$ cat config.mk
export PLATFORM = asap7
export DESIGN_NAME = serial_adder_ctrl_flat
export DESIGN_NICKNAME = d
export VERILOG_FILES = /design/src/rtl/serial_adder_ctrl_pkg.sv /design/src/rtl/serial_adder_ctrl_if.sv /design/src/rtl/halfadder.sv /design/src/rtl/serial_fa_stage.sv /design/src/rtl/serial_adder_ctrl.sv /design/src/flat_wrapper.sv
export SDC_FILE = /design/constraint.sdc
export NUM_CORES = 1
export LEC_CHECK = 0
export ABC_AREA = 1
export BUFFER_PORTS_ARGS = -buffer_cell BUFx2_ASAP7_75t_R
export CORE_MARGIN = 1
export CORE_UTILIZATION = 30
export CORNER = TC
export DETAILED_ROUTE_END_ITERATION = 12
export SETUP_SLACK_MARGIN = 30.0
export SYNTH_ARGS = -nofsm -noshare
export SYNTH_HDL_FRONTEND = slang
export SYNTH_SLANG_ARGS = --single-unit
$ cat constraint.sdc
# times in ps, capacitances in fF
create_clock -name clk -period 210 [get_ports clk]
set_input_delay 42 -clock clk [delete_from_list [all_inputs] [get_ports clk]]
set_output_delay 42 -clock clk [all_outputs]
set_load 2 [all_outputs]
$ cat src/rtl/serial_adder_ctrl_pkg.sv
// Shared definitions for the bit-serial adder controller: state encodings and
// the counter sizing helper.
package serial_adder_ctrl_pkg;

  localparam logic [1:0] ST_IDLE = 2'd0;
  localparam logic [1:0] ST_RUN  = 2'd1;
  localparam logic [1:0] ST_DONE = 2'd2;

  // The counter must be able to hold WIDTH-1 for every legal WIDTH (1..32).
  function automatic int cnt_width(input int width);
    return $clog2(width) + 1;
  endfunction

endpackage

$ cat src/rtl/serial_adder_ctrl_if.sv
// Start/done request interface between a requester and the serial adder.
interface serial_adder_ctrl_if #(
  parameter int WIDTH = 8
);
  logic             start;
  logic [WIDTH-1:0] op_a;
  logic [WIDTH-1:0] op_b;
  logic             busy;
  logic             done;
  logic [WIDTH-1:0] result;
  logic             carry_out;

  modport master (output start, op_a, op_b, input busy, done, result, carry_out);
  modport slave  (input start, op_a, op_b, output busy, done, result, carry_out);
endinterface

$ cat src/rtl/halfadder.sv
// Existing half-adder cell reused by the serial full-adder stage.
module halfadder (
  input  logic a_i,
  input  logic b_i,
  output logic s_o,
  output logic c_o
);
  assign s_o = a_i ^ b_i;
  assign c_o = a_i & b_i;
endmodule

$ cat src/rtl/serial_fa_stage.sv
// Combinational full-adder bit stage built from two half-adders and an OR.
module serial_fa_stage (
  input  logic a_i,
  input  logic b_i,
  input  logic cin_i,
  output logic s_o,
  output logic cout_o
);
  logic s1;
  logic c1;
  logic c2;

  halfadder u_ha0 (.a_i(a_i), .b_i(b_i),   .s_o(s1),  .c_o(c1));
  halfadder u_ha1 (.a_i(s1),  .b_i(cin_i), .s_o(s_o), .c_o(c2));

  assign cout_o = c1 | c2;
endmodule

$ cat src/rtl/serial_adder_ctrl.sv
// Bit-serial adder: one shared full-adder stage processes one bit per clock,
// LSB first, with the sum shifted into the result from the MSB end.
//
// state   | meaning
// IDLE    | waiting for start; result/carry_out held
// RUN     | one bit per edge, WIDTH edges total
// DONE    | one-cycle completion pulse, then back to IDLE
module serial_adder_ctrl
  import serial_adder_ctrl_pkg::*;
#(
  parameter int WIDTH = 8
) (
  input logic              clk,
  input logic              rst,
  serial_adder_ctrl_if.slave bus
);
  localparam int CNT_W = cnt_width(WIDTH);

  logic [1:0]       state_q, state_d;
  logic [CNT_W-1:0] cnt_q,   cnt_d;
  logic [WIDTH-1:0] a_q,     a_d;
  logic [WIDTH-1:0] b_q,     b_d;
  logic [WIDTH-1:0] res_q,   res_d;
  logic             carry_q, carry_d;
  logic             cout_q,  cout_d;

  logic fa_sum;
  logic fa_cout;

  serial_fa_stage u_fa (
    .a_i   (a_q[0]),
    .b_i   (b_q[0]),
    .cin_i (carry_q),
    .s_o   (fa_sum),
    .cout_o(fa_cout)
  );

  always_comb begin
    state_d = state_q;
    cnt_d   = cnt_q;
    a_d     = a_q;
    b_d     = b_q;
    res_d   = res_q;
    carry_d = carry_q;
    cout_d  = cout_q;
    case (state_q)
      ST_IDLE: begin
        if (bus.start) begin
          a_d     = bus.op_a;
          b_d     = bus.op_b;
          res_d   = '0;
          carry_d = 1'b0;
          cout_d  = 1'b0;
          cnt_d   = '0;
          state_d = ST_RUN;
        end
      end
      ST_RUN: begin
        a_d              = a_q >> 1;
        b_d              = b_q >> 1;
        res_d            = res_q >> 1;
        res_d[WIDTH-1]   = fa_sum;
        carry_d          = fa_cout;
        cnt_d            = cnt_q + CNT_W'(1);
        if (cnt_q == CNT_W'(WIDTH - 1)) begin
          cout_d  = fa_cout;
          state_d = ST_DONE;
        end
      end
      ST_DONE: state_d = ST_IDLE;
      default: state_d = ST_IDLE;
    endcase
  end

  always_ff @(posedge clk or posedge rst) begin
    if (rst) begin
      state_q <= ST_IDLE;
      cnt_q   <= '0;
      a_q     <= '0;
      b_q     <= '0;
      res_q   <= '0;
      carry_q <= 1'b0;
      cout_q  <= 1'b0;
    end else begin
      state_q <= state_d;
      cnt_q   <= cnt_d;
      a_q     <= a_d;
      b_q     <= b_d;
      res_q   <= res_d;
      carry_q <= carry_d;
      cout_q  <= cout_d;
    end
  end

  assign bus.busy      = (state_q == ST_RUN);
  assign bus.done      = (state_q == ST_DONE);
  assign bus.result    = res_q;
  assign bus.carry_out = cout_q;
endmodule
$ cat src/flat_wrapper.sv
// flat-port wrapper written by rule: the top's interface ports become plain ports
module serial_adder_ctrl_flat import serial_adder_ctrl_pkg::*;
#(
  parameter int WIDTH = 8
)
  (clk, rst, bus_start, bus_op_a, bus_op_b, bus_busy, bus_done, bus_result, bus_carry_out);
  serial_adder_ctrl_if #(.WIDTH(WIDTH)) bus_i ();
  input logic clk;
  input logic rst;
  input wire logic [$bits(bus_i.start)-1:0] bus_start;
  input wire logic [$bits(bus_i.op_a)-1:0] bus_op_a;
  input wire logic [$bits(bus_i.op_b)-1:0] bus_op_b;
  output wire logic [$bits(bus_i.busy)-1:0] bus_busy;
  output wire logic [$bits(bus_i.done)-1:0] bus_done;
  output wire logic [$bits(bus_i.result)-1:0] bus_result;
  output wire logic [$bits(bus_i.carry_out)-1:0] bus_carry_out;
  assign bus_i.start = bus_start;
  assign bus_i.op_a = bus_op_a;
  assign bus_i.op_b = bus_op_b;
  assign bus_busy = bus_i.busy;
  assign bus_done = bus_i.done;
  assign bus_result = bus_i.result;
  assign bus_carry_out = bus_i.carry_out;
  serial_adder_ctrl #(.WIDTH(WIDTH)) u_core (.clk(clk), .rst(rst), .bus(bus_i));
endmodule
==> results of run 1 <==
-- logic make-up after synthesis --
group | after synthesis | synth area share (%)
other cells | 1 | 0.175
buf+inv | 31 | 7.86
simple gates | 72 | 25.7
flops | 32 | 48.4
fa+ha+maj | 1 | 0.815
compound gates | 34 | 17.1
-- what timing repair did --
item,4_1_cts,5_1_grt
endpoints found under the hold margin,0,1
pin swaps,15,5
gates cloned,4,0
endpoints found under the setup margin,41,43
setup buffers,13,8
hold buffers,0,1
gates resized for setup,47,7
-- flip-flops by register name (all words and copies together), names as in the netlist --
name and flops:
u_core.b_q 8, u_core.state_q 2, u_core.a_q 8, u_core.bus.result 8
u_core.cnt_q 4, u_core.bus.carry_out 1, u_core.carry_q 1
-- cell usage in the layout, fill, tap and decap left out, drive strengths merged --
cell,instances
NOR2,32
AND3,2
OA21,1
INV,25
NAND3,1
AND2,15
AOI21,18
OAI21,4
AO22,11
TIEHI,32
NAND2,22
BUF,74
DFFASRHQN,32
FA,1
-- per-layer routing --
layer  vias up  GRT usage (%)  wire length [µm]
M5           0           1.59                17
M2         958           11.2               188
M3          61           9.07               213
M7           -              0                 0
M6           0              0                 0
M1         690              -                 -
M4          19           2.09                29
-- Yosys cell counts (all sizes together) --
library cell and count:
TIEHI 1, NOR2 32, AND2 15, DFFASRHQN 32
BUF 8, AO22 11, INV 23, OA21 1
FA 1, AOI21 18, NAND2 22, OAI21 4
NAND3 1, AND3 2
-- power groups by stage --
stage               registers, mW  logic, mW  clock network [mW]
floorplan                   0.344      0.460                   0
global placement            0.344      0.545                   0
detailed placement          0.344      0.548                   0
CTS                         0.341      0.681               0.117
global route                0.346      0.756               0.122
finish                      0.341      0.721               0.115
-- stage by stage --
step	hold slack (ps)	TNS, ps	area (µm²)	utilization, %
after floorplan	48.4	0	26.9	-
after global placement	62.0	0	31.3	38.7
after detailed placement	62.3	0	31.3	38.7
after CTS	2.09	-494	35.2	43.5
after global routing	0.627	-739	36.3	44.9
final	3.63	-560	36.3	44.9
-- area by class of cell --
class                   count  area, µm²  share of cell area, %
clock buffers               6      0.569                   1.57
clock inverters             2      0.160                  0.442
flip-flops and latches     32       12.1                   33.4
tie cells                  32       1.40                   3.86
repair buffers             68       6.75                   18.6
inverters                  23       1.15                   3.18
well taps                  66       1.92                   5.31
multi-input cells         107       12.2                   33.6
-- path summary, 6_finish.rpt --
kind,start,end,slack (ps),depth (start not counted)
max in group asynchronous,rst,u_core.a_q[2],160,3
max reg2reg,u_core.state_q[0],u_core.cnt_q[3],-24,6
max,u_core.state_q[0],bus_done,-26,4
min,bus_op_b[7],u_core.b_q[7],4,2
min reg2reg,u_core.cnt_q[3],u_core.cnt_q[3],60,1
min in group asynchronous,rst,u_core.cnt_q[2],19,3
==> results, run 1 <==
- A synthesized cell averages 0.146 µm².
- The die covers 124 µm².
- The cell count after placement is 302.
- The standard cell with the maximum stage delay on the critical path is DFFASRHQNx1_ASAP7_75t_R.
- For this design the ratio of total power to cell area is 32400 nW/µm².
- The number of top-level pins is 30.
- The maximum operating frequency is 4.24 GHz.
- The kind of cell with the highest combined delay on the critical path is flip-flops.
- The number of cells in the finished layout apart from fillers is 336.
- TritonCTS built the clock tree.
- The via density per instance is 5.14.
- The share of Yosys cell area claimed by the top area cell type is 48.4%.
- Entering global routing, the biggest net connects 33 pins.
- The clock latency on the worst-skew pair is 52 ps.
- STA classifies the critical path startpoint as a flip-flop.
- The critical path's largest stage delay is 74 ps.
- Along the worst path, the maximum fanout reaches 3.
- The routed design has 448 µm of wire.
- The number of sinks on the clock net is 32.
- The H-tree was split into 2 levels.
- The worst min-delay path category is primary input to flip-flop.
- The DRC violation count after routing is 0.
- In this run the tightest slew margin relative to its limit is 69.1%.
- The root buffer cell chosen for the clock tree is BUFx2_ASAP7_75t_R.
- Net switching is 39.9% of the power.
- The number of search-and-repair iterations in the first detailed-routing pass is 2.
- The post-route netlist has 45.2% of its cells at a drive strength greater than 1.
- The number of slew-limit violations in the final report came to 0.
- The internal portion of total power is 0.708 mW.
- The wire length of the first global-routing pass is 774 µm.
- Subtracting the final worst setup slack from the clock period gives 236 ps.
- The final clock skew is 5.39 ps.
- Data on the critical path is required at its endpoint by 168 ps.
- The number of diodes added for antenna fixing is 0.
- Once routing completed, OpenROAD measured the worst setup slack at -25.6 ps.
- The number of max-cap violations is 0.
- The half-perimeter wire length after detailed placement is 306 µm.
- The number of different library cells used by synthesis comes to 18.
- The via count is 1728.
- The CTS buffer count is 5.
- In this run the cell area of the synthesized design comes to 25.0 µm².
- The placer congestion estimate is 0.505.
- For this design the total switching power over the nets is 0.469 mW.
- The layout has 422 filler cells.
- No sink is reached through more buffers than the 2 on the longest clock path.
- In the post-synthesis netlist, the biggest area contributors are DFFASRHQNx1_ASAP7_75t_R 48%, NOR2x1_ASAP7_75t_R 11%, AOI21x1_ASAP7_75t_R 8.4%.
- For this configuration, the core starts out at a cell density of 31.0%.
- The detail route stage leaves a number of antenna-violating nets equal to 0.
- The warning count from the yosys run is 1.
- The final period utilization is 112%.
- Summing internal, switching and leakage power gives 1.18 mW.
- The critical path's most frequent cell is BUFx6f_ASAP7_75t_R.
- The share of total power dissipated in combinational logic is 61.2%.
- At the pin with the least slew margin, the transition time is 99.0 ps.
- The element type at the critical path end is an output port.
- The critical path is of the flip-flop to output port type.
- Setup repair after global routing could not meet its margin everywhere.
- The global-route congestion overflow total is 0.
- The hold violation count in the final report is 0.
- In this run the static leakage power is 28.9 nW.
- After detailed routing, the average wire length per cell comes to 1.33 µm.
- After clock tree synthesis, the clock-pin slew on the worst setup and hold paths is 32 ps.
- After floorplanning, the core was divided into 33 placement rows.
- Traced cell by cell, the critical path runs through INVx3 > BUFx6f > NOR2x2 > BUFx6f.
- The count of final setup violators is 32.
- After floorplanning, the core was sized to cover 80.8 µm².
- The worst slack at placement is 10.3 ps.
- From left edge to right edge, the die measures 11.1 µm.
- The number of DRC markers in iteration 0 is 14.
- The aggregate global-route resource usage is 4.88%.
- The flow ran to the end, but the final reports show violations.
- Sequential cells burn 29.0% of the power.
- The cell count after synthesis came out at 171.
- Per report_power, the clock group accounts for 9.8% of the total.
- The maximum vdd drop is 7.13 mV.
- Measured along the y axis, the die boundary spans 11.1 µm.
- The number of nets in the layout is 289.
- The worst path arrival time is 194 ps.
- The via count of the first global-routing pass was 1653.
- The checks that failed: setup timing.
- The fraction of the yosys area taken by sequential cells is 48.4%.
- The buffer and inverter count on the worst path is 3.
- The number of synthesized register bits is 32.
- The cell accounting for the most synthesized area is DFFASRHQNx1_ASAP7_75t_R.
- In this run the tool buffered the top-level ports with 29 buffer cells.
- The area added between synthesis and finish is 44.8%.
Power figures use the tool's default switching activity.
==> inputs of run 2 (changes only) <==
Settings changed: RECOVER_POWER set to 25.
==> run 2 against run 1 <==
  * The flow still finishes with violations (setup timing)
  * Final cell count unchanged
  * Hold slack did not move
  * Clock skew unchanged
  * Sequential power barely moved
  * Count of clock-buffer cells in the layout stayed put
  * First-iteration DRC count did not move
  * Wire length is the same
  * Combinational power about the same
  * Design area about the same
  * Critical endpoint unchanged
  * Largest cell class unchanged
  * Highest routed layer unchanged
==> results, run 2 (synthesis results as in run 1) <==
- The CTS buffer count is 5 (unchanged).
- The wire length of the first global-routing pass came to 774 µm (unchanged).
- The DRC violation count after routing was 0 (unchanged).
- The worst slack at placement is 10.3 ps (unchanged).
- The final design utilization came to 44.9% (about the same).
- The maximum operating frequency came to 4.24 GHz (unchanged).
- The hold violation count in the final report is 0 (unchanged).
- The maximum number of pins on one net before global-route repair is 33 (unchanged).
- The depth of the worst hold-timing path was 2 (unchanged).
- The placer congestion estimate is 0.505 (unchanged).
- The count of H-tree levels built during CTS came to 2 (unchanged).
- The proportion of layout cells with a drive suffix above 1 is 45.2% (unchanged).
- The startpoint identified for the worst register-to-register timing path is u_core.state_q[0].
- The signal on the critical path passes through INVx3 > BUFx6f > NOR2x2 > BUFx6f.
- The aggregate global-route resource usage is 4.88% (unchanged).
- The tightest slew margin relative to the limit came to 55.6% (-13 points).
- The tree is rooted in a BUFx2_ASAP7_75t_R.
- The leakage dissipation is 28.8 nW (-0.12%).
- The core area was 80.8 µm² (unchanged).
- The number of max-cap violations is 0 (unchanged).
- The final period utilization is 112% (unchanged).
- The worst-case setup margin in the final layout is -25.6 ps (unchanged).
- The clock latency on the worst-skew pair is 52 ps (about the same).
- The post-layout minimum cycle time was 236 ps (unchanged).
- The number of core rows is 33 (unchanged).
- The number of top-level pins is 30 (unchanged).
- The run finished, with violations left.
- The maximum vdd drop is 7.13 mV (about the same).
- The worst min-delay path category is primary input to flip-flop.
- The number of buffers on the longest clock path is 2 (unchanged).
- The height of the die is 11.1 µm (unchanged).
- The number of slew-limit violations in the final report came to 0 (unchanged).
- The count of final setup violators is 32 (unchanged).
- The routed wirelength normalized by instance count is 1.33 µm (unchanged).
- The worst hold path begins at bus_op_b[7].
- The largest driver fanout on the critical path is 3 (unchanged).
- The number of DRC markers in iteration 0 is 14 (unchanged).
- The area added between synthesis and finish is 44.8% (about the same).
- The area of the die is 124 µm² (unchanged).
- The via count of the first global-routing pass is 1653 (unchanged).
- The global-route congestion overflow total is 0 (unchanged).
- The M2 routed wirelength after detailed routing was 188 µm (unchanged).
- The final clock skew came to 5.39 ps (unchanged).
- The via density per instance is 5.14 (about the same).
- The setup TNS is -560 ps (unchanged).
- The buffer and inverter count on the worst path is 3 (unchanged).
- The internal reg-to-reg setup slack is -24 ps (about the same).
- The critical path required time is 168 ps (about the same).
- TritonCTS built the clock tree.
- The logic depth of the worst register-to-register path is 6 (unchanged).
- The worst path arrival time came to 194 ps (about the same).
- The number of diodes added for antenna fixing was 0 (unchanged).
- The wire length on M4 came to 29 µm (unchanged).
- The path with the worst hold slack has its endpoint at u_core.b_q[7].
- The initial core utilization is 31.0% (unchanged).
- The worst register-to-register path ends at u_core.cnt_q[3].
- The number of search-and-repair iterations in the first detailed-routing pass is 2 (unchanged).
- In the layout the commonest cells are 32 x DFFASRHQNx1_ASAP7_75t_R, 32 x TIEHIx1_ASAP7_75t_R, 31 x BUFx3_ASAP7_75t_R.
- The number of sinks on the clock net is 32 (unchanged).
- The worst hold margin is 3.63 ps (unchanged).
- The total M3 wirelength after detailed routing came to 213 µm (unchanged).
- Setup repair after global routing could not meet its margin everywhere.
- The critical path start-end classification is flip-flop to output port.
- The via count came to 1727 (-0.058%).
- The standard cell with the maximum stage delay on the critical path is DFFASRHQNx1_ASAP7_75t_R.
- The element type at the critical path end is an output port.
- The checks that failed: setup timing.
- The number of buffers inserted by port buffering is 29 (unchanged).
- The number of nets with antenna violations after routing came to 0 (unchanged).
- The post-detailed-routing wire length is 448 µm (unchanged).
- The sort of element at the start of the critical path is a flip-flop.
- The x dimension of the die was 11.1 µm (unchanged).
- The kind of cell with the highest combined delay on the critical path is flip-flops.
- The critical path's largest stage delay is 74 ps (about the same).
- The power per unit of standard cell area was 32500 nW/µm² (about the same).
- The worst-margin pin slew came to 142 ps (+43.2 ps).
- The number of nets in the layout is 289 (unchanged).
- The fill cell total of the finished layout is 422 (unchanged).
- The half-perimeter wire length after detailed placement is 306 µm (unchanged).
- The clock input transition at the sequential cells of the worst setup and hold paths is 32 ps (about the same).
- The critical path's most frequent cell is BUFx6f_ASAP7_75t_R.
## run 2: cell count changes in the layout (fill, tap and decap cells not counted)
cell and delta:
BUFx3_ASAP7_75t_R -1, BUFx2_ASAP7_75t_R +1
## run 2: layout make-up
| class | instances | area [µm²] | share of cell area [%] |
|---|---|---|---|
| clock buffer | 6 | 0.569 | 1.57 |
| clock inverter | 2 | 0.160 | 0.442 |
| inverter | 23 | 1.15 | 3.18 |
| multi-input combinational | 107 | 12.2 | 33.6 |
| sequential | 32 | 12.1 | 33.5 |
| tap | 66 | 1.92 | 5.31 |
| tie | 32 | 1.40 | 3.86 |
| timing repair buffer | 68 | 6.74 | 18.6 |
## run 2: worst max path at each step
stage                      endpoint  cells past startpoint               from
floorplan           u_core.cnt_q[3]                      5  u_core.state_q[0]
global placement      u_core.b_q[1]                      5  u_core.state_q[0]
detailed placement    u_core.a_q[2]                      5  u_core.state_q[0]
CTS                        bus_done                      4  u_core.state_q[0]
global route               bus_done                      4  u_core.state_q[0]
finish                     bus_done                      4  u_core.state_q[0]
## run 2: routing by layer
layer	part of all wire, %	track usage [%]	vias to the layer above
M7	0	0	-
M6	0	0	0
M5	3.8	1.59	0
M4	6.5	2.09	19
M3	48	9.07	61
M2	42	11.2	957
M1	-	-	690
## run 2: per-stage QoR
| step | total power, mW | std cells | cell area, µm² |
|---|---|---|---|
| final | 1.18 | 336 | 36.3 |
| after global routing | 1.22 | 336 | 36.3 |
| after detailed placement | 0.892 | 302 | 31.3 |
| after floorplan | 0.803 | 202 | 26.9 |
| after global placement | 0.889 | 302 | 31.3 |
| after CTS | 1.14 | 327 | 35.2 |
## run 2: report_power, final
group | internal (mW) | switching, mW | leakage (nW)
logic | 0.372 | 0.349 | 22.7
clock network | 0.0484 | 0.0667 | 0.827
registers | 0.287 | 0.0540 | 5.37
total | 0.708 | 0.469 | 28.8
## run 2: timing repair
| action | in CTS | in global routing |
|---|---|---|
| cloned | 4 | 0 |
| setup endpoints to repair | 41 | 43 |
| endpoints found under the hold margin | 0 | 1 |
| pin swaps | 15 | 5 |
| setup buffers | 13 | 8 |
| hold buffers | 0 | 1 |
| resized for setup | 47 | 7 |
==> inputs of run 3 (changes only) <==
Settings changed: CORE_ASPECT_RATIO set to 0.8.
==> run 3 against run 2 <==
  * The run still ends with setup timing unresolved
  * Total power decreased by 1.4%
  * Register-to-register slack about the same
  * Fmax increased by 0.10%
  * Non-clock buffer count decreased by 2
  * Die area increased by 0.19%
  * Count of clock-buffer cells in the layout unchanged
  * Sequential power decreased by 1%
  * Sequential cell count unchanged
  * Clock power about the same
  * Wire length increased by 2.2%
  * Sequential share of layout area increased by 0.83 points
  * Critical path type unchanged
  * Largest cell class is now registers
  * Largest power group unchanged
==> results, run 3 (synthesis results as in run 1) <==
- The area of the die is 124 µm² (+0.19%).
- The area added between synthesis and finish is 41.3%.
- The proportion of layout cells with a drive suffix above 1 came to 44.0% (-1.2 points).
- The aggregate global-route resource usage is 4.95% (+0.075 points).
- The buffer and inverter count on the worst path came to 3 (unchanged).
- The count of H-tree levels built during CTS is 2 (unchanged).
- The number of search-and-repair iterations in the first detailed-routing pass is 3 (+1).
- The placer congestion estimate is 0.533 (+5.4%).
- In the layout the commonest cells are 32 x BUFx3_ASAP7_75t_R, 32 x DFFASRHQNx1_ASAP7_75t_R, 32 x TIEHIx1_ASAP7_75t_R.
- The via density per instance is 5.22 (+1.6%).
- The CTS buffer count was 5 (unchanged).
- The count of final setup violators came to 32 (unchanged).
- TritonCTS built the clock tree.
- The DRC violation count after routing is 0 (unchanged).
- The number of buffers on the longest clock path is 2 (unchanged).
- The wire length on M4 came to 39 µm (+34%).
- The path class of the tightest hold or removal check is primary input to flip-flop.
- STA classifies the critical path startpoint as a flip-flop.
- The signal on the critical path passes through INVx3 > BUFx6f > NOR2x2 > BUFx6f.
- The clock latency on the worst-skew pair is 53 ps (about the same).
- The critical path required time is 168 ps (about the same).
- The final clock skew is 5.86 ps (+0.465 ps).
- The hold violation count in the final report is 0 (unchanged).
- The final period utilization came to 112% (-0.11 points).
- The number of nets in the layout was 287 (-0.69%).
- The worst-case setup margin in the final layout is -25.4 ps (+0.237 ps).
- The total M3 wirelength after detailed routing is 207 µm (-2.8%).
- The wire length of the first global-routing pass is 770 µm (-0.52%).
- The height of the die is 10.2 µm (-8.7%).
- The worst-margin pin slew was 143 ps (+1.35 ps).
- The logic depth of the worst register-to-register path came to 6 (unchanged).
- The kind of cell with the highest combined delay along the critical path is flip-flops.
- The x dimension of the die was 12.2 µm (+9.7%).
- The number of sinks on the clock net was 32 (unchanged).
- The half-perimeter wire length after detailed placement is 295 µm (-3.5%).
- The number of diodes added for antenna fixing is 0 (unchanged).
- The initial core utilization is 31.5% (+0.52 points).
- The M2 routed wirelength after detailed routing is 192 µm (+2.1%).
- By instance count, the cell type seen most on the critical path is BUFx6f_ASAP7_75t_R.
- The number of buffers inserted by port buffering is 29 (unchanged).
- The element type at the critical path end is an output port.
- The depth of the worst hold-timing path is 2 (unchanged).
- The post-detailed-routing wire length is 458 µm (+2.2%).
- The global-route congestion overflow total is 0 (unchanged).
- The maximum operating frequency is 4.25 GHz (+0.10%).
- The number of top-level pins came to 30 (unchanged).
- The final reports fail on setup timing.
- The number of core rows came to 29 (-12%).
- The via count is 1702 (-1.4%).
- The clock input transition at the sequential cells of the worst setup and hold paths is 31 ps (about the same).
- Setup repair after global routing could not meet its margin everywhere.
- Clock tree synthesis selected as its root buffer the cell BUFx2_ASAP7_75t_R.
- The power per unit of standard cell area was 32800 nW/µm² (+1.1%).
- Among all stages on the critical path, the largest delay is contributed by DFFASRHQNx1_ASAP7_75t_R.
- The cell count after placement is 293 (-3.0%).
- The tightest slew margin relative to the limit came to 55.2% (-0.42 points).
- The number of nets with antenna violations after routing is 0 (unchanged).
- The fill cell total of the finished layout is 431 (+2.1%).
- The critical path depth in cells is 4 (unchanged).
- The via count of the first global-routing pass is 1651 (-0.12%).
- The number of cells in the finished layout apart from fillers is 326 (-3.0%).
- The worst path arrival time is 193 ps (about the same).
- The maximum number of pins on one net before global-route repair was 33 (unchanged).
- The largest driver fanout on the critical path is 3 (unchanged).
- The maximum vdd drop is 9.46 mV (+33%).
- The number of slew-limit violations in the final report came to 0 (unchanged).
- The core area came to 79.5 µm² (-1.7%).
- The total power is 1.16 mW (-1.4%).
- The leakage dissipation is 27.3 nW (-5.3%).
- The routed wirelength normalized by instance count is 1.40 µm (+5.4%).
- The number of DRC markers in iteration 0 came to 55 (+41).
- The top layer reached by signal wires is M5.
- The critical path's largest stage delay is 73 ps (about the same).
- The critical path start-end classification is flip-flop to output port.
- The post-layout minimum cycle time is 235 ps (-0.237 ps).
- The number of max-cap violations is 0 (unchanged).
- The run finished, with violations left.
==> run 3: cell types whose count changed in the layout (fill, tap and decap cells not counted), sizes merged <==
cell / delta
BUF: -2
==> run 3: final timing paths <==
check | start | slack, ps | to
min | bus_op_a[7] | 4 | u_core.a_q[7]
max | u_core.state_q[0] | -25 | bus_done
max reg2reg | u_core.state_q[0] | -22 | u_core.b_q[1]
min reg2reg | u_core.cnt_q[3] | 61 | u_core.cnt_q[3]
max in group asynchronous | rst | 140 | u_core.a_q[0]
min in group asynchronous | rst | 31 | u_core.bus.result[2]
==> run 3: metal layers <==
layer  GRT usage [%]  vias to the layer above
M7                 0                        -
M6                 0                        0
M5              1.69                        0
M4              2.12                       22
M3              8.82                       83
M2              11.7                      911
M1                 -                      686
==> run 3: repair_timing <==
| item | in CTS | in global routing |
|---|---|---|
| setup buffers | 16 | 3 |
| resized for setup | 36 | 11 |
| hold buffers | 0 | 1 |
| cloned | 5 | 0 |
| hold endpoints to repair | 0 | 1 |
| setup endpoints to repair | 43 | 43 |
| pin swaps | 5 | 2 |
==> run 3: area by class of cell <==
class	count	area [µm²]	share of cell area, %
Sequential cell	32	12.1	34.3
Multi-Input combinational cell	107	11.9	33.6
Timing Repair Buffer	66	6.42	18.1
Tap cell	58	1.69	4.78
Tie cell	32	1.40	3.96
Inverter	23	1.12	3.17
Clock buffer	6	0.569	1.61
Clock inverter	2	0.160	0.453
==> run 3: report_power, final <==
group / internal (mW) / switching [mW] / leakage, nW
clock: 0.0483 / 0.0660 / 0.827
combinational: 0.361 / 0.349 / 21.1
sequential: 0.287 / 0.0500 / 5.37
total: 0.696 / 0.465 / 27.3
==> run 3: per-stage QoR <==
step / setup TNS (ps) / hold slack (ps) / area (µm²) / util [%] / setup WS, ps
after floorplan: 0 / 48.4 / 26.9 / - / 7.61
after global placement: 0 / 62.4 / 30.9 / 38.9 / 4.58
after detailed placement: 0 / 63.0 / 30.9 / 38.9 / 0.971
after CTS: -525 / 1.05 / 34.5 / 43.4 / -25.5
after global routing: -734 / 0.442 / 35.4 / 44.5 / -33.0
final: -510 / 4.06 / 35.4 / 44.5 / -25.4
